## src/rtl/sw_rx_fanout.sv

```systemverilog
`default_nettype none
// ============================================================================
// Module   : sw_rx_fanout
// Function : GMII rx fan-out to PORT_NUM ports, gated only at frame boundaries.
//            Define SW_RX_FANOUT_STAT_EN to build per-port frame counters.
// Revision : 1.0  initial release
// ============================================================================
module sw_rx_fanout #(
    parameter int PORT_NUM    = 4,
    parameter int DATA_W      = 8,
    parameter int PIPE_STAGES = 1,
    parameter int CNT_W       = 16
) (
    input  logic                         I_125m_clk,
    input  logic                         I_rst_n,
    input  logic                         I_rx_gmii_dv,
    input  logic                         I_rx_gmii_err,
    input  logic [DATA_W-1:0]            I_rx_gmii_d,
    input  logic                         I_mode,
    input  logic [3:0]                   I_port_sel,
    input  logic [PORT_NUM-1:0]          I_port_en,
    input  logic                         I_cnt_clr,
    output logic [PORT_NUM-1:0]          O_rx_gmii_dv,
    output logic [PORT_NUM-1:0]          O_rx_gmii_err,
    output logic [PORT_NUM*DATA_W-1:0]   O_rx_gmii_d,
    output logic [PORT_NUM*CNT_W-1:0]    O_frm_cnt,
    output logic [PORT_NUM*CNT_W-1:0]    O_err_frm_cnt
);

    localparam int c_GATE_W = PORT_NUM * (DATA_W + 2);

    typedef enum logic [1:0] {
        ST_IDLE = 2'd0,
        ST_PASS = 2'd1,
        ST_DROP = 2'd2
    } state_t;

    logic                       r_dv_d;
    logic                       w_start;
    logic [PORT_NUM-1:0]        w_eff_en;
    logic [PORT_NUM-1:0]        w_fwd;
    logic [PORT_NUM-1:0]        w_gate_dv;
    logic [PORT_NUM-1:0]        w_gate_err;
    logic [PORT_NUM*DATA_W-1:0] w_gate_d;
    logic [c_GATE_W-1:0]        r_pipe [PIPE_STAGES];

    // dv_d resets high so a frame still active at reset release is never joined
    always_ff @(posedge I_125m_clk) begin
        if (!I_rst_n) r_dv_d <= 1'b1;
        else          r_dv_d <= I_rx_gmii_dv;
    end

    assign w_start = I_rx_gmii_dv & ~r_dv_d;

    generate
        for (genvar i = 0; i < PORT_NUM; i++) begin : g_port
            state_t r_state;

            assign w_eff_en[i]  = I_port_en[i] & (~I_mode | (I_port_sel == 4'(i)));
            assign w_fwd[i]     = I_rx_gmii_dv & ((r_state == ST_PASS) |
                                  ((r_state == ST_IDLE) & w_start & w_eff_en[i]));
            assign w_gate_dv[i]  = w_fwd[i];
            assign w_gate_err[i] = w_fwd[i] & I_rx_gmii_err;
            assign w_gate_d[i*DATA_W +: DATA_W] = w_fwd[i] ? I_rx_gmii_d : '0;

            always_ff @(posedge I_125m_clk) begin
                if (!I_rst_n)                r_state <= ST_IDLE;
                else if (!I_rx_gmii_dv)      r_state <= ST_IDLE;
                else if (r_state == ST_IDLE) r_state <= (w_start && w_eff_en[i]) ? ST_PASS : ST_DROP;
            end

`ifdef SW_RX_FANOUT_STAT_EN
            logic             r_err_seen;
            logic [CNT_W-1:0] r_frm_cnt;
            logic [CNT_W-1:0] r_err_cnt;
            logic             w_frm_end;

            assign w_frm_end = (r_state == ST_PASS) & ~I_rx_gmii_dv;

            always_ff @(posedge I_125m_clk) begin
                if (!I_rst_n) begin
                    r_err_seen <= 1'b0;
                    r_frm_cnt  <= '0;
                    r_err_cnt  <= '0;
                end else begin
                    // sticky across the forwarded cycles, cleared once forwarding stops
                    r_err_seen <= w_fwd[i] & (r_err_seen | I_rx_gmii_err);
                    if (I_cnt_clr) begin
                        r_frm_cnt <= '0;
                        r_err_cnt <= '0;
                    end else if (w_frm_end) begin
                        r_frm_cnt <= r_frm_cnt + 1'b1;
                        if (r_err_seen) r_err_cnt <= r_err_cnt + 1'b1;
                    end
                end
            end

            assign O_frm_cnt[i*CNT_W +: CNT_W]     = r_frm_cnt;
            assign O_err_frm_cnt[i*CNT_W +: CNT_W] = r_err_cnt;
`endif
        end
    endgenerate

`ifndef SW_RX_FANOUT_STAT_EN
    logic w_unused_cnt_clr;
    assign w_unused_cnt_clr = I_cnt_clr;
    assign O_frm_cnt        = '0;
    assign O_err_frm_cnt    = '0;
`endif

    always_ff @(posedge I_125m_clk) begin
        if (!I_rst_n) begin
            for (int s = 0; s < PIPE_STAGES; s++) r_pipe[s] <= '0;
        end else begin
            r_pipe[0] <= {w_gate_dv, w_gate_err, w_gate_d};
            for (int s = 1; s < PIPE_STAGES; s++) r_pipe[s] <= r_pipe[s-1];
        end
    end

    assign {O_rx_gmii_dv, O_rx_gmii_err, O_rx_gmii_d} = r_pipe[PIPE_STAGES-1];

endmodule
`default_nettype wire

```

## config.mk

```make
export PLATFORM = asap7
export DESIGN_NAME = sw_rx_fanout
export DESIGN_NICKNAME = d
export VERILOG_FILES = /design/src/rtl/sw_rx_fanout.sv
export SDC_FILE = /design/constraint.sdc
export NUM_CORES = 1
export LEC_CHECK = 0
export BUFFER_PORTS_ARGS = -buffer_cell BUFx2_ASAP7_75t_R
export CORE_UTILIZATION = 39
export CORNER = BC
export DETAILED_ROUTE_END_ITERATION = 8
export PLACE_DENSITY = 0.77
export SLEW_MARGIN = 10
export SYNTH_ARGS = -nofsm -noshare
export SYNTH_HDL_FRONTEND = slang
export SYNTH_SLANG_ARGS = --single-unit
```

## constraint.sdc

```tcl
# times in ps, capacitances in fF
create_clock -name I_125m_clk -period 130 [get_ports I_125m_clk]
set_input_delay 13 -clock I_125m_clk [delete_from_list [all_inputs] [get_ports I_125m_clk]]
set_output_delay 13 -clock I_125m_clk [all_outputs]
set_load 1 [all_outputs]
```

## asap7_excerpts/config.mk

```make
# Some lines of asap7/config.mk
# The design's config.mk overrides what is set with ?=.
export DONT_USE_CELLS          = *x1p*_ASAP7* *xp*_ASAP7*
export DONT_USE_CELLS          += SDF* ICG*
export MIN_ROUTING_LAYER       ?= M2
export MIN_CLK_ROUTING_LAYER   ?= M4
export MAX_ROUTING_LAYER       ?= M7
```

## asap7_excerpts/tech.lef

```lef
# Some lines of asap7/lef/asap7_tech_1x_201209.lef
LAYER M2
  TYPE ROUTING ;
  DIRECTION HORIZONTAL ;
  WIDTH 0.018 ;
  PITCH 0.045 0.036 ;
END M2
LAYER M3
  TYPE ROUTING ;
  DIRECTION VERTICAL ;
  PITCH 0.036 ;
  WIDTH 0.018 ;
END M3
LAYER M4
  TYPE ROUTING ;
  DIRECTION HORIZONTAL ;
  PITCH 0.048 ;
  WIDTH 0.024 ;
END M4
LAYER M5
  TYPE ROUTING ;
  DIRECTION VERTICAL ;
  PITCH 0.048 ;
  WIDTH 0.024 ;
END M5
LAYER M6
  TYPE ROUTING ;
  DIRECTION HORIZONTAL ;
  PITCH 0.064 ;
  WIDTH 0.032 ;
END M6
LAYER M7
  TYPE ROUTING ;
  DIRECTION VERTICAL ;
  PITCH 0.064 ;
  WIDTH 0.032 ;
  TYPE ROUTING ;
  DIRECTION VERTICAL ;
END M7
# Some lines of asap7/lef/asap7sc7p5t_28_R_1x_220121a.lef
SITE asap7sc7p5t
  CLASS CORE ;
  SIZE 0.054 BY 0.270 ;
END asap7sc7p5t
```

## asap7_excerpts/setRC.tcl

```tcl
# Some lines of asap7/setRC.tcl
# kohm/um and fF/um, for estimates until the routed wires are extracted.
set_layer_rc -layer M2 -resistance 4.62311E-02 -capacitance 1.84542E-01
set_layer_rc -layer M3 -resistance 3.63251E-02 -capacitance 1.53955E-01
set_layer_rc -layer M4 -resistance 2.03083E-02 -capacitance 1.89434E-01
set_layer_rc -layer M5 -resistance 1.93005E-02 -capacitance 1.71593E-01
set_layer_rc -layer M6 -resistance 1.18619E-02 -capacitance 1.76146E-01
set_layer_rc -layer M7 -resistance 1.25311E-02 -capacitance 1.47030E-01
set_wire_rc -signal -resistance 3.23151E-02 -capacitance 1.73323E-01
set_wire_rc -clock -resistance 5.13971E-02 -capacitance 1.44549E-01
```

## asap7_excerpts/cells.lib

```liberty
/* Excerpt of the cell library that the flow read, with its values unchanged. Cells: for some kinds
   of gate, the type with the most total area after synthesis (run 1). Some cells of the worst setup
   path after synthesis (run 1) are included. Delay tables are given for some arcs of that path, cut
   to the rows and columns near its slews and loads. Further tables are examples, with their first
   few index points only. All files have the units and conditions of the first. Other cells,
   attributes and tables are omitted. */
/* asap7/lib/NLDM/asap7sc7p5t_AO_RVT_FF_nldm_211120.lib.gz */
library (asap7sc7p5t_AO_RVT_FF_nldm_211120) {
  delay_model : table_lookup;
  capacitive_load_unit (1,ff);
  leakage_power_unit : "1pW";
  time_unit : "1ps";
  voltage_unit : "1V";
  nom_temperature : 0;
  nom_voltage : 0.77;
  operating_conditions (PVT_0P77V_0C) {
    process : 1;
    temperature : 0;
    voltage : 0.77;
  }
  lu_table_template (delay_template_7x7_x1) {
    variable_1 : input_net_transition;
    variable_2 : total_output_net_capacitance;
  }
  cell (AO21x1_ASAP7_75t_R) {
    area : 0.08748;
    pin (Y) {
      direction : output;
      function : "(A1 * A2) + (B)";
      timing () {
        related_pin : "A2";
        timing_sense : positive_unate;
        timing_type : combinational;
        cell_rise (delay_template_7x7_x1) {
          index_1 ("10, 20");
          index_2 ("0.72, 1.44, 2.88");
          values ( \
            "13.773, 16.0403, 20.1113", \
            "15.9433, 18.2661, 22.3658" \
          );
        }
      }
    }
    pin (A1) {
      direction : input;
      capacitance : 0.620008;
      rise_capacitance : 0.620008;
      fall_capacitance : 0.611597;
    }
    pin (A2) {
      direction : input;
      capacitance : 0.634173;
      rise_capacitance : 0.634173;
      fall_capacitance : 0.634001;
    }
    pin (B) {
      direction : input;
      capacitance : 0.634463;
      rise_capacitance : 0.626818;
      fall_capacitance : 0.634463;
    }
  }
}
/* asap7/lib/NLDM/asap7sc7p5t_INVBUF_RVT_FF_nldm_220122.lib.gz */
library (asap7sc7p5t_INVBUF_RVT_FF_nldm_211120) {
  lu_table_template (delay_template_7x7_x1) {
    variable_1 : input_net_transition;
    variable_2 : total_output_net_capacitance;
  }
  cell (BUFx2_ASAP7_75t_R) {
    area : 0.0729;
    leakage_power () {
      value : 86.9786;
    }
    pin (Y) {
      direction : output;
      function : "A";
      timing () {
        related_pin : "A";
        timing_sense : positive_unate;
        timing_type : combinational;
        cell_rise (delay_template_7x7_x1) {
          index_1 ("5, 10, 20");
          index_2 ("2.88, 5.76, 11.52");
          values ( \
            "15.1458, 19.2469, 27.0069", \
            "16.6819, 20.7855, 28.5441", \
            "19.4002, 23.4934, 31.2509" \
          );
        }
      }
    }
    pin (A) {
      direction : input;
      capacitance : 0.577042;
      rise_capacitance : 0.577042;
      fall_capacitance : 0.576706;
    }
  }
  cell (INVx1_ASAP7_75t_R) {
    area : 0.04374;
    leakage_power () {
      value : 32.6162;
    }
    pin (Y) {
      direction : output;
      function : "!A";
    }
    pin (A) {
      direction : input;
      capacitance : 0.683716;
      rise_capacitance : 0.683678;
      fall_capacitance : 0.683716;
    }
  }
}
/* asap7/lib/NLDM/asap7sc7p5t_SIMPLE_RVT_FF_nldm_211120.lib.gz */
library (asap7sc7p5t_SIMPLE_RVT_FF_nldm_250407) {
  lu_table_template (delay_template_7x7) {
    variable_1 : input_net_transition;
    variable_2 : total_output_net_capacitance;
  }
  cell (AND2x4_ASAP7_75t_R) {
    area : 0.1458;
    pin (Y) {
      direction : output;
      function : "(A * B)";
      timing () {
        related_pin : "A";
        timing_sense : positive_unate;
        timing_type : combinational;
        cell_rise (delay_template_7x7) {
          index_1 ("20, 40");
          index_2 ("5.76, 11.52");
          values ( \
            "19.3491, 23.6948", \
            "21.8257, 26.2379" \
          );
        }
      }
    }
    pin (A) {
      direction : input;
      capacitance : 1.12829;
      rise_capacitance : 1.12829;
      fall_capacitance : 1.10568;
    }
    pin (B) {
      direction : input;
      capacitance : 1.0873;
      rise_capacitance : 1.08537;
      fall_capacitance : 1.0873;
    }
  }
  cell (AND4x1_ASAP7_75t_R) {
    area : 0.10206;
    cell_leakage_power : 60.849;
    leakage_power () {
      value : 60.849;
    }
    pin (Y) {
      direction : output;
      function : "(A * B * C * D)";
      timing () {
        related_pin : "B";
        timing_sense : positive_unate;
        timing_type : combinational;
        cell_rise (delay_template_7x7) {
          index_1 ("10, 20, 40, 80");
          index_2 ("0.72, 1.44");
          values ( \
            "21.2481, 24.134", \
            "23.2168, 26.0965", \
            "26.3191, 29.2817", \
            "30.9595, 33.9873" \
          );
        }
      }
    }
    pin (A) {
      direction : input;
      capacitance : 0.65759;
      rise_capacitance : 0.656388;
      fall_capacitance : 0.65759;
    }
    pin (B) {
      direction : input;
      capacitance : 0.613859;
      rise_capacitance : 0.613859;
      fall_capacitance : 0.603316;
    }
    pin (C) {
      direction : input;
      capacitance : 0.612111;
      rise_capacitance : 0.612111;
      fall_capacitance : 0.600632;
    }
    pin (D) {
      direction : input;
      capacitance : 0.630056;
      rise_capacitance : 0.630056;
      fall_capacitance : 0.617848;
    }
  }
}
/* asap7/lib/NLDM/asap7sc7p5t_SEQ_RVT_FF_nldm_220123.lib */
library (asap7sc7p5t_SEQ_RVT_FF_nldm_220123) {
  lu_table_template (delay_template_7x7) {
    variable_1 : input_net_transition;
    variable_2 : total_output_net_capacitance;
  }
  power_lut_template (passive_power_template_7x1) {
    variable_1 : input_transition_time;
  }
  cell (DFFHQNx1_ASAP7_75t_R) {
    area : 0.2916;
    leakage_power () {
      value : 150.698;
    }
    pin (QN) {
      direction : output;
      function : "IQN";
      timing () {
        related_pin : "CLK";
        timing_sense : non_unate;
        timing_type : rising_edge;
        cell_rise (delay_template_7x7) {
          index_1 ("5, 10");
          index_2 ("1.44, 2.88");
          values ( \
            "37.0862, 42.5329", \
            "38.6193, 44.0722" \
          );
        }
      }
    }
    pin (CLK) {
      direction : input;
      capacitance : 0.52201;
      rise_capacitance : 0.517449;
      fall_capacitance : 0.52201;
      internal_power () {
        when : "(!D * !QN)";
        fall_power (passive_power_template_7x1) {
          index_1 ("5, 10, 20");
          values ( \
            "0.729938, 0.724046, 0.718802" \
          );
        }
      }
    }
    pin (D) {
      direction : input;
      capacitance : 0.62135;
      rise_capacitance : 0.62135;
      fall_capacitance : 0.619256;
    }
    ff (IQN,IQNN) {
      clocked_on : "CLK";
      next_state : "!D";
    }
  }
}
```

Word-level counts from Yosys, hierarchy flattened
Memory sizes are Yosys's and may differ from the RTL's.
Index checks and enable logic that the tools add are counted.
Cells by class
  reductions and logical operators: 11
  bitwise logic cells: 31
  muxes and demuxes: 12
  equal/unequal tests: 7
Operator list (number)
  40-bit two-way mux: 1
  40-bit OR reduction: 1
  8-bit two-way mux: 4
  1-bit AND: 21
  2-bit by 1-bit == test with 1-bit output (second input constant): 4
  4-bit by 2-bit == test with 1-bit output (second input constant): 2
  2-bit logical NOT: 4
  2-bit two-way mux: 4
  1-bit bitwise OR: 8
  4-bit by 1-bit == test with 1-bit output (second input constant): 1
  1-bit logical AND: 4
  4-bit logical NOT: 1
  1-bit two-way mux: 3
  1-bit NOT: 2
  2-bit AND reduction: 1
Storage, ports and cells
  memories: 1
  memory bits (writable): 40
  logic and storage cells: 67
  bits in registers: 9
Memory list
  r_pipe: depth 1, width 40, read ports 1, clocked after memory_dff 0, wr ports 1, line 45  | logic [c_GATE_W-1:0] r_pipe [PIPE_STAGES];

Depth between registers and ports, before layout
Gate-level depths: netlist (run 1).
  depth after elaboration: 8
  mapped depth: 5
  depth with buffers taken out: 3

Worst setup path before layout (run 1)
Ideal clock, no wire load.
  path type: register to register
  start point: register r_dv_d
  end point: memory r_pipe[0][10] in the netlist's numbering
  library setup time: 15.4 ps
  slack: -2.9 ps
  clock period less this slack: 132.9 ps
  stages on the path, launching flop included: 5
  arrival time: 117.5 ps
  cells stage by stage: DFFHQNx1 > AND2x4 > AO21x1 > BUFx2 > AND4x1
Between the ends
  longest elaborated chain between the ends: 8
Ends and longest elaborated chain
  from (decl): line 38  | logic r_dv_d;
  from (signal assigned): line 50  | else r_dv_d <= I_rx_gmii_dv;
  1-bit NOT: line 53  | assign w_start = I_rx_gmii_dv & ~r_dv_d;
  1-bit AND: line 53
  1-bit AND (2 in series): line 61  | ((r_state == ST_IDLE) & w_start & w_eff_en[i]));
  1-bit bitwise OR: line 60  | assign w_fwd[i] = I_rx_gmii_dv & ((r_state == ST_PASS) |
  1-bit AND: line 60
  8-bit two-way mux: line 64  | assign w_gate_d[i*DATA_W +: DATA_W] = w_fwd[i] ? I_rx_gmii_d : '0;
  40-bit two-way mux (no line)
  to (decl): line 45
Every way passes these cells.

Worst setup path after layout (run 1)
  start point: register r_dv_d
  end point: memory r_pipe[0][2] in the netlist's numbering
Same word-level chain as after synthesis.

Cells and area after synthesis (run 1), for the excerpt's cell types
Instances and area
  DFFHQNx1: number 49, area of all instances 14.288 µm²
  BUFx2: number 134, area of all instances 9.769 µm²
  AND4x1: number 27, area of all instances 2.756 µm²
  INVx1: number 48, area of all instances 2.100 µm²
  AO21x1: number 5, area of all instances 0.437 µm²
  AND2x4: number 1, area of all instances 0.146 µm²
  types not in the excerpt (16): number 55, area of all instances 6.196 µm²
  total: number 319, area of all instances 35.692 µm²

Slew, load and delay along the worst setup path after synthesis (run 1)
Ideal clock, no wire load.
Launch
  path type: register to register
  launch clock arrival: 0.0 ps
Arc by arc
  DFFHQNx1: timing arc CLK to QN, edge in and out rise to rise, input slew 0.0 ps, output load 2.54 fF, arc delay 39.7 ps
  AND2x4: timing arc A to Y, edge in and out rise to rise, input slew 23.9 ps, output load 6.29 fF, arc delay 20.2 ps
  AO21x1: timing arc A2 to Y, edge in and out rise to rise, input slew 13.5 ps, output load 0.58 fF, arc delay 14.1 ps
  BUFx2: timing arc A to Y, edge in and out rise to rise, input slew 7.1 ps, output load 6.18 fF, arc delay 20.5 ps
  AND4x1: timing arc B to Y, edge in and out rise to rise, input slew 21.2 ps, output load 0.62 fF, arc delay 23.0 ps
End of the path
  arrival time: 117.5 ps
  required time: 114.6 ps
  slack: -2.9 ps

==> qor.yml, run 1 <==
status:
  outcome: "finished, final reports clean"
drt:
  ant_nets: 0
  wl_m4_microns: 88
  drt_wl_total_microns: 697
  vias: 2443
  drtIter0Drc: 55
  vias_per_cell: 5.01
  drt-wirelength-per-cell_microns: 1.43
  drc: 0
  drt-m2-wl_microns: 233
  drt-pass1-iter-count: 2
  m3_length_microns: 291
setup_path:
  crit_arrival_ps: 161
  critical_path_buf_inv_count: 1
  critPathSlowestCell: "DFFHQNx1"
  end_kind: "register"
  worst-r2r-setup-slack_ps: 3
  start_kind: "register"
  r2r-start: "r_dv_d"
  cp_max_fo: 6
  crit_path_start: "r_dv_d"
  path_class: "register to register"
  required_ps: 163
  cp-endpoint: "r_pipe[0][2]"
  crit_cells: 4
  crit_family: "flip-flops"
  slowest_delay_ps: 46
  rr_worst_depth: 4
  r2r_end: "r_pipe[0][2]"
  path_cells: "BUFx3, NAND3x2, AOI22x1, AND3x2"
cells_and_area:
  stdcell_area_sq_um: 42.6
  diodes: 0
  syn2layout_area_growth_pct: 19.2
  stdcell_count: 488
  drive_gt1_share_pct: 31.3
  final_common_cell: "TIELOx1"
  layout_common_cells: "TIELOx1 (128), BUFx2 (94), DFFHQNx1 (49), INVx1 (48), AND4x1 (27)"
  nets: 439
  fillCellCount: 474
yosys:
  synth-seq-cells: 49
  synth-warning-count: 1
  avgSynthCellArea_sq_um: 0.112
  yosysSeqAreaShare_pct: 40.0
  syn_inst: 319
  syn_area_sq_um: 35.7
  yosys.cell_types.count: 22
placement:
  dp_slack_ps: -6.26
  dp_hpwl_microns: 589
  gp_congestion: 0.514
  portBuffers: 60
  placed_area_sq_um: 38.8
  place_inst: 450
timing:
  setup_viol: 0
  tightestPinTransition_ps: 53.4
  period_share_pct: 98.0
  fin_ws_ps: 2.62
  maxSlewViolCount: 0
  min_period_ps: 127
  hold_violations: 0
  fmax_mhz: 7850
  slew_headroom_pct: 83.3
  fin_skew_ps: 3.48
  rsz0062_at_grt: "true"
clock_tree:
  clockBufferDepth: 2
  cts_root_buf: "BUFx2"
  cts_tree: "built"
  cts_sinks: 49
  cts_made_buffers: 5
  clk_latency_ps: 42
  htreeDepth: 2
  clk_pin_slew_worst_paths_ps: 33
die:
  fp-row-count: 35
  initial_core_util_pct: 39.7
  num_io_pins: 190
  dieHeight_microns: 11.6
  coreArea_sq_um: 89.8
  die_width_microns: 11.6
  die_area_sq_um: 134
power:
  pwr-share-seq_pct: 48.9
  leakage_nw: 22.2
  finalPower_w: 0.00117
  combPwrFrac_pct: 12.3
  switching_share_pct: 24.1
  power_density_nw_per_um2: 27600
  switchingPower_w: 0.000283
  internal-power_w: 0.000890
  ir_drop_mv: 9.45
  p_clk_share_pct: 38.8
global_route:
  grt_use_m2_pct: 11.8
  grt_use_total_pct: 6.00
  grt.busiest_layer: "M2"
  grtUsagem4_pct: 3.42
  overflow: 0
  grt.m3_usage_pct: 10.9
  grt_max_degree: 16
  grt_pass1_wl_microns: 1050
  grt_pass1_vias: 2409
run:
  drv_cap: 0
worst_hold_path:
  hold_path_class: "input pin to register"
sequential cells by signal, summed over array words and instances (netlist names):
signal          flops
r_pipe             40
g_port.r_state      8
r_dv_d              1
logic make-up (layout without fill, tap and decap cells):
family                 count (synthesis)  after routing  share of synthesized area [%]
buffers and inverters                188            159                           35.0
AND/OR/NAND/NOR                       63             63                           17.3
flip-flops                            49             49                           40.0
AO/OA/AOI/OAI                         18             19                           7.60
other                                  1            128                          0.123
how the worst min path moves through the flow:
stage	startpoint	end	slack (ps)	cells after the start
2_1_floorplan	I_rx_gmii_d[4]	r_pipe[0][4]	12	1
3_3_place_gp	I_rx_gmii_d[0]	r_pipe[0][16]	29	2
3_5_place_dp	I_rx_gmii_d[0]	r_pipe[0][8]	29	2
4_1_cts	I_mode	g_port[0].r_state[0]	4	4
5_1_grt	I_mode	g_port[0].r_state[0]	4	4
6_report	I_mode	g_port[0].r_state[0]	4	4
power groups by stage:
stage               combinational (W)  clock (W)  sequential, W
floorplan                    0.000165          0       0.000596
global placement             0.000117          0       0.000596
detailed placement           0.000118          0       0.000596
CTS                          0.000138   0.000458       0.000574
global route                 0.000154   0.000473       0.000574
finish                       0.000144   0.000455       0.000574
tightest hold or removal path, cell delays in order:
cell and delay (ps):
BUFx2 10, BUFx2 16, NAND2x1 6, AO32x1 13
metrics by stage:
stage	setup TNS, ps	utilization [%]	hold slack [ps]
3_3_place_gp	-73.6	43.2	29.0
4_1_cts	0	47.1	3.93
3_5_place_dp	-142	43.2	28.9
6_report	0	47.4	4.05
5_1_grt	-9.79	47.4	3.72
2_1_floorplan	0	-	12.5
cell type report:
class                           instances  area (sq um)  area share [%]
Multi-Input combinational cell         82          9.20            21.6
Tie cell                              128          5.60            13.2
Clock buffer                            8          1.31            3.08
Tap cell                               70          2.04            4.80
Timing Repair Buffer                  103          8.02            18.8
Inverter                               48          2.10            4.93
Sequential cell                        49          14.3            33.6
synthesized netlist by cell type:
cell	count	area (sq um)
NOR2x1	1	0.0875
AO31x2	4	0.933
AOI221x1	3	0.612
INVx1	48	2.10
BUFx6f	1	0.146
AO32x1	4	0.467
AO21x1	5	0.437
AOI21x1	1	0.117
BUFx3	4	0.350
NAND3x1	1	0.160
AND2x4	1	0.146
AOI22x1	1	0.146
OR4x1	1	0.102
AND4x1	27	2.76
TIELOx1	1	0.0437
AND3x1	15	1.31
BUFx4f	1	0.117
DFFHQNx1	49	14.3
AND2x2	3	0.262
AND3x2	8	0.816
NAND2x1	6	0.525
BUFx2	134	9.77
routing by layer:
| layer | vias to the layer above | part of all wire (%) |
|---|---|---|
| M7 | - | 0 |
| M6 | 0 | 0 |
| M5 | 0 | 12 |
| M4 | 113 | 13 |
| M3 | 246 | 42 |
| M2 | 1130 | 33 |
| M1 | 954 | - |
timing repair:
item | CTS | global route
cloned | 1 | 0
hold buffers | 28 | 0
endpoints found under the hold margin | 44 | 0
pin swaps | 1 | 12
resized for setup | 3 | 1
setup buffers | 0 | 1
endpoints found under the setup margin | 38 | 24
Note: power is estimated with default switching activity, not from simulation.
==> run 2, diff against run 1 <==
--- a/config.mk
+++ b/config.mk
@@ -5,11 +5,12 @@
 export SDC_FILE = /design/constraint.sdc
 export NUM_CORES = 1
 export LEC_CHECK = 0
+export ABC_AREA = 1
 export BUFFER_PORTS_ARGS = -buffer_cell BUFx2_ASAP7_75t_R
-export CORE_UTILIZATION = 39
+export CORE_UTILIZATION = 48
 export CORNER = BC
 export DETAILED_ROUTE_END_ITERATION = 8
-export PLACE_DENSITY = 0.77
+export PLACE_DENSITY = 0.88
 export SLEW_MARGIN = 10
 export SYNTH_ARGS = -nofsm -noshare
 export SYNTH_HDL_FRONTEND = slang
==> constraint.sdc (replaced) <==
# times in ps, capacitances in fF
create_clock -name I_125m_clk -period 170 [get_ports I_125m_clk]
set_input_delay 17 -clock I_125m_clk [delete_from_list [all_inputs] [get_ports I_125m_clk]]
set_output_delay 17 -clock I_125m_clk [all_outputs]
set_load 1 [all_outputs]
==> run 2 against run 1 <==
Sequential cell count is the same. Register-to-register slack better by 23 ps. Non-clock buffer count fell by 39. Cell area down 5.3%. Setup slack improved by 23 ps. First-iteration DRC count shrank 25%. Area after synthesis up 3.9%. Clock power fell by 50%. Cell count shrank 5.5%.
==> qor.yml, run 2 <==
status:
  outcome: "finished, final reports clean"
clock_tree:
  cts_tree: "built"
  cts_made_buffers: 5
  clk_latency_ps: 41
  clockBufferDepth: 2
  cts_resized: 0
  clk_pin_slew_worst_paths_ps: 32
  htreeDepth: 2
  cts_setup_buffers: 0
  holdBufCountCts: 2
  cts_sinks: 49
  cts_root_buf: "BUFx2"
cells_and_area:
  diodes: 0
  drive_gt1_share_pct: 21.7
  regMostFlops: "r_pipe"
  postLayoutCoreUtil_pct: 53.3
  largestRegisters: "r_pipe x40, g_port.r_state x8, r_dv_d x1"
  syn2layout_area_growth_pct: 8.65
  fillCellCount: 409
  final_common_cell: "TIELOx1"
  layout_common_cells: "TIELOx1 (128), BUFx2 (67), INVx1 (61), DFFHQNx1 (49), NOR3x1 (27)"
  nets: 418
  largest_reg_flops: 40
run:
  drv_cap: 0
global_route:
  grtUsagem4_pct: 4.31
  grt.m3_usage_pct: 11.6
  grt_pass1_vias: 2204
  grt_use_m2_pct: 10.8
  overflow: 0
  grt_pass1_wl_microns: 931
  grt_use_total_pct: 6.23
  grt_max_degree: 16
  grt.busiest_layer: "M3"
placement:
  dp_hpwl_microns: 554
  portBuffers: 60
  gp_congestion: 0.505
setup_path:
  start_kind: "register"
  required_ps: 198
  crit_family: "flip-flops"
  path_cells: "AND3x1, AOI21x1, NOR3x1"
  end_kind: "register"
  slowest_delay_ps: 48
  crit_arrival_ps: 172
  cp_max_fo: 10
  critical_path_buf_inv_count: 0
  path_class: "register to register"
  critPathSlowestCell: "DFFHQNx1"
timing:
  setup_viol: 0
  fin_skew_ps: 3.80
  hold_violations: 0
  tightestPinTransition_ps: 103
  maxSlewViolCount: 0
  rsz0062_at_grt: "false"
  fin_setup_tns_ps: 0
  min_period_ps: 144
  slew_headroom_pct: 67.9
  fmax_mhz: 6940
  period_share_pct: 84.8
power:
  power_density_nw_per_um2: 19100
  ir_drop_mv: 4.57
  leakage_nw: 18.5
die:
  coreArea_sq_um: 75.6
  fp-row-count: 32
  dieHeight_microns: 10.8
  initial_core_util_pct: 49.1
  die_area_sq_um: 116
  die_width_microns: 10.8
  num_io_pins: 190
drt:
  drt_wl_total_microns: 622
  ant_nets: 0
  drt-wirelength-per-cell_microns: 1.35
  drtIter0Drc: 41
  vias_per_cell: 4.60
  vias: 2119
  drt-pass1-iter-count: 2
  drc: 0
yosys:
  synth-warning-count: 1
  synth.most_common_cell: "BUFx2"
  synth-seq-cells: 49
  yosys.cell_types.count: 18
  syn_inst: 329
  avgSynthCellArea_sq_um: 0.113
  yosysTopAreaCell: "DFFHQNx1"
  syn_area_sq_um: 37.1
  synthTopCellsByArea: "DFFHQNx1 (39%), BUFx2 (25%), NOR3x1 (12%)"
  yosysSeqAreaShare_pct: 38.5
  synth.top_cell.area_share_pct: 38.5
  yosys-top-cells-count: "BUFx2 (128), INVx1 (61), DFFHQNx1 (49)"
  synth_flop_cell: "DFFHQNx1"
  ys_async_sr_fraction_pct: 0
worst_hold_path:
  hold_path_class: "input pin to register"
==> run 2: worst min-delay path, cell delays in order <==
cell     delay [ps]
BUFx2            10
NAND2x1           6
OAI21x1          14
AOI21x1           7
==> run 2: logic make-up after synthesis <==
family	count (synthesis)	share of synthesized area, %
compound gates	22	6.72
buf+inv	194	33.7
flops	49	38.5
other cells	1	0.118
simple gates	63	21.0
==> run 2: area by class of cell <==
class                      count  area [sq um]  area share, %
inverter                      63          2.78           6.91
timing repair buffer          64          4.75           11.8
clock buffer                   6         0.598           1.48
multi-input combinational     85          10.3           25.5
clock inverter                 2         0.146          0.362
sequential                    49          14.3           35.5
tap                           64          1.87           4.63
tie                          128          5.60           13.9
==> run 2: routing by layer <==
metal / vias to the layer above / routed length (microns)
M5: 0 / 85
M2: 953 / 176
M1: 850 / -
M3: 208 / 256
M7: - / 0
M6: 0 / 0
M4: 108 / 103
==> run 2: path summary, 6_finish.rpt <==
kind	cells after the start	slack (ps)	startpoint	endpoint
max	3	26	r_dv_d	r_pipe[0][28]
max reg2reg	3	26	r_dv_d	r_pipe[0][28]
min reg2reg	1	37	g_port[0].r_state[1]	g_port[0].r_state[1]
min	4	0.4	I_port_en[0]	g_port[0].r_state[1]
==> run 2: power by group <==
group | internal, W | switching (W)
clock | 0.0000874 | 0.000141
sequential | 0.000438 | 0.00000440
combinational | 0.0000244 | 0.0000738
==> run 2: through the flow <==
| stage | total power [W] | hold WS, ps | area, sq um | std cells | setup slack, ps |
|---|---|---|---|---|---|
| 5_1_grt | 0.000791 | 0.0890 | 40.3 | 461 | 22.6 |
| 2_1_floorplan | 0.000595 | 12.7 | 42.6 | 456 | 42.0 |
| 3_3_place_gp | 0.000552 | 27.0 | 39.4 | 451 | 27.7 |
| 3_5_place_dp | 0.000554 | 27.5 | 39.4 | 451 | 25.8 |
| 4_1_cts | 0.000768 | 0.384 | 40.3 | 461 | 25.9 |
| 6_report | 0.000769 | 0.407 | 40.3 | 461 | 25.8 |
==> run 3, diff against run 2 <==
--- a/config.mk
+++ b/config.mk
@@ -5,12 +5,12 @@
 export SDC_FILE = /design/constraint.sdc
 export NUM_CORES = 1
 export LEC_CHECK = 0
-export ABC_AREA = 1
+export ABC_AREA = 0
 export BUFFER_PORTS_ARGS = -buffer_cell BUFx2_ASAP7_75t_R
-export CORE_UTILIZATION = 48
+export CORE_UTILIZATION = 39
 export CORNER = BC
 export DETAILED_ROUTE_END_ITERATION = 8
-export PLACE_DENSITY = 0.88
+export PLACE_DENSITY = 0.77
 export SLEW_MARGIN = 10
 export SYNTH_ARGS = -nofsm -noshare
 export SYNTH_HDL_FRONTEND = slang
==> constraint.sdc (replaced) <==
# times in ps, capacitances in fF
create_clock -name I_125m_clk -period 120 [get_ports I_125m_clk]
set_input_delay 12 -clock I_125m_clk [delete_from_list [all_inputs] [get_ports I_125m_clk]]
set_output_delay 12 -clock I_125m_clk [all_outputs]
set_load 1 [all_outputs]
==> run 3 against run 2 <==
The run now ends with negative setup slack unresolved. Register-to-register slack worse by 37 ps. Critical endpoint is now r_pipe[0][6]. Die area is 15% higher. Clock power is 50% higher. Critical path type unchanged. First-iteration DRC count is 80% higher. Clock-buffer cell count stayed put. Sequential cell count stayed put.
==> qor.yml, run 3 (same netlist as run 1, synthesis figures left out) <==
timing:
  fmax_mhz: 7620
  fin_ws_ps: -11.2
  setup_viol: 40
  maxSlewViolCount: 0
  hold_violations: 0
  slew_headroom_pct: 88.6
  rsz0062_at_grt: "true"
  period_share_pct: 109
  min_period_ps: 131
  fin_skew_ps: 4.18
  tightestPinTransition_ps: 36.6
drt:
  vias_per_cell: 5.12
  m3_length_microns: 314
  drt_wl_total_microns: 759
  top_layer: "M5"
  vias: 2555
  drtIter0Drc: 74
  wl_m4_microns: 96
  drc: 0
  drt-m2-wl_microns: 262
  drt-pass1-iter-count: 3
  drt-wirelength-per-cell_microns: 1.52
  ant_nets: 0
status:
  violations: "negative setup slack"
  outcome: "finished, violations left"
clock_tree:
  cts_root_buf: "BUFx2"
  clk_pin_slew_worst_paths_ps: 35
  clockBufferDepth: 2
  htreeDepth: 2
  clk_latency_ps: 42
  cts_tree: "built"
  cts_setup_buffers: 0
  cts_sinks: 49
  cts_made_buffers: 5
cells_and_area:
  postLayoutCoreUtil_pct: 48.5
  drive_gt1_share_pct: 33.3
  regMostFlops: "r_pipe"
  diodes: 0
  layout_common_cells: "TIELOx1 (128), BUFx2 (76), DFFHQNx1 (49), INVx1 (48), BUFx3 (31)"
  stdcell_count: 499
  fillCellCount: 512
  nets: 450
  largestRegisters: "r_pipe x40, g_port.r_state x8, r_dv_d x1"
  final_common_cell: "TIELOx1"
  largest_reg_flops: 40
  stdcell_area_sq_um: 43.6
  syn2layout_area_growth_pct: 22.1
setup_path:
  path_class: "register to register"
  r2r-start: "r_dv_d"
  cp_max_fo: 11
  end_kind: "register"
  crit_arrival_ps: 165
  critPathSlowestCell: "DFFHQNx1"
  slowest_delay_ps: 46
  r2r_end: "r_pipe[0][6]"
  start_kind: "register"
  path_cells: "BUFx3, NAND3x1, AOI22x1, BUFx6f, AND3x2"
  worst-r2r-setup-slack_ps: -11
  rr_worst_depth: 5
  required_ps: 154
die:
  coreArea_sq_um: 89.8
  num_io_pins: 190
  dieHeight_microns: 11.6
  die_width_microns: 11.6
  initial_core_util_pct: 39.7
  die_area_sq_um: 134
  fp-row-count: 35
placement:
  portBuffers: 60
  dp_hpwl_microns: 598
  placed_area_sq_um: 39.9
  gp_congestion: 0.511
  place_inst: 462
  dp_slack_ps: -12.7
global_route:
  grt_max_degree: 17
  grt_use_total_pct: 6.43
  grt_pass1_wl_microns: 1120
  grt_pass1_vias: 2523
  overflow: 0
worst_hold_path:
  whs_path_depth: 4
  hold_path_class: "input pin to register"
  hold_start: "I_port_sel[2]"
  whs_endpoint: "g_port[0].r_state[0]"
power:
  leakage_nw: 23.3
  power_density_nw_per_um2: 26100
  ir_drop_mv: 6.80
run:
  drv_cap: 0
[run 3: cell types whose count changed in the layout (fill, tap and decap cells not counted), sizes merged, moves of 7 or more]
cell / previous run / this run
NOR3: 27 / 0
AOI21: 11 / 1
AO21: 1 / 8
INV: 65 / 50
BUF: 70 / 116
AND4: 0 / 27
AND3: 4 / 23
NOR2: 17 / 1
OAI21: 7 / 0
[run 3: repair_timing]
action / 4_1_cts / 5_1_grt
endpoints found under the hold margin: 43 / 0
gates resized for setup: 9 / 15
pin swaps: 27 / 12
cloned: 5 / 0
hold buffers: 24 / 0
setup endpoints to repair: 42 / 61
[run 3: how the worst max path moves through the flow]
stage,from,end,cells after the start
2_1_floorplan,r_dv_d,r_pipe[0][10],4
3_3_place_gp,r_dv_d,r_pipe[0][31],3
3_5_place_dp,r_dv_d,r_pipe[0][8],3
4_1_cts,r_dv_d,r_pipe[0][6],5
5_1_grt,r_dv_d,r_pipe[0][32],5
6_report,r_dv_d,r_pipe[0][6],5
[run 3: layout make-up]
type                    instances  area, sq um  area share [%]
tie cells                     128         5.60            12.8
clock buffers                   6        0.598            1.37
flip-flops and latches         49         14.3            32.8
clock inverters                 2        0.204           0.468
well taps                      70         2.04            4.68
repair buffers                110         9.05            20.8
inverters                      48         2.10            4.82
multi-input cells              86         9.71            22.3
[run 3: report_power, final]
part           total (W)  switching (W)  internal (W)
logic           0.000174       0.000107     0.0000676
clock network   0.000342       0.000212      0.000130
registers       0.000621     0.00000293      0.000618
total            0.00114       0.000322      0.000815
[run 3: through the flow]
stage | total power, W | hold WS, ps | TNS, ps
after floorplan | 0.000824 | 11.5 | -285
after global placement | 0.000783 | 27.8 | -317
after detailed placement | 0.000785 | 28.1 | -395
after CTS | 0.00113 | 0.523 | -134
after global routing | 0.00117 | 0.0305 | -307
final | 0.00114 | 0.655 | -198
[run 3: worst max-delay path, delay by kind of cell, from the launching register on]
kind	cells	cell delay [ps]
compound gates	1	12
buf+inv	2	33
flops	1	46
simple gates	2	29
[run 3: metal layers]
layer / track usage [%] / vias to the layer above
M7: 0 / -
M6: 0 / 0
M5: 3.57 / 0
M4: 3.54 / 114
M3: 11.5 / 267
M2: 13.4 / 1188
M1: - / 986
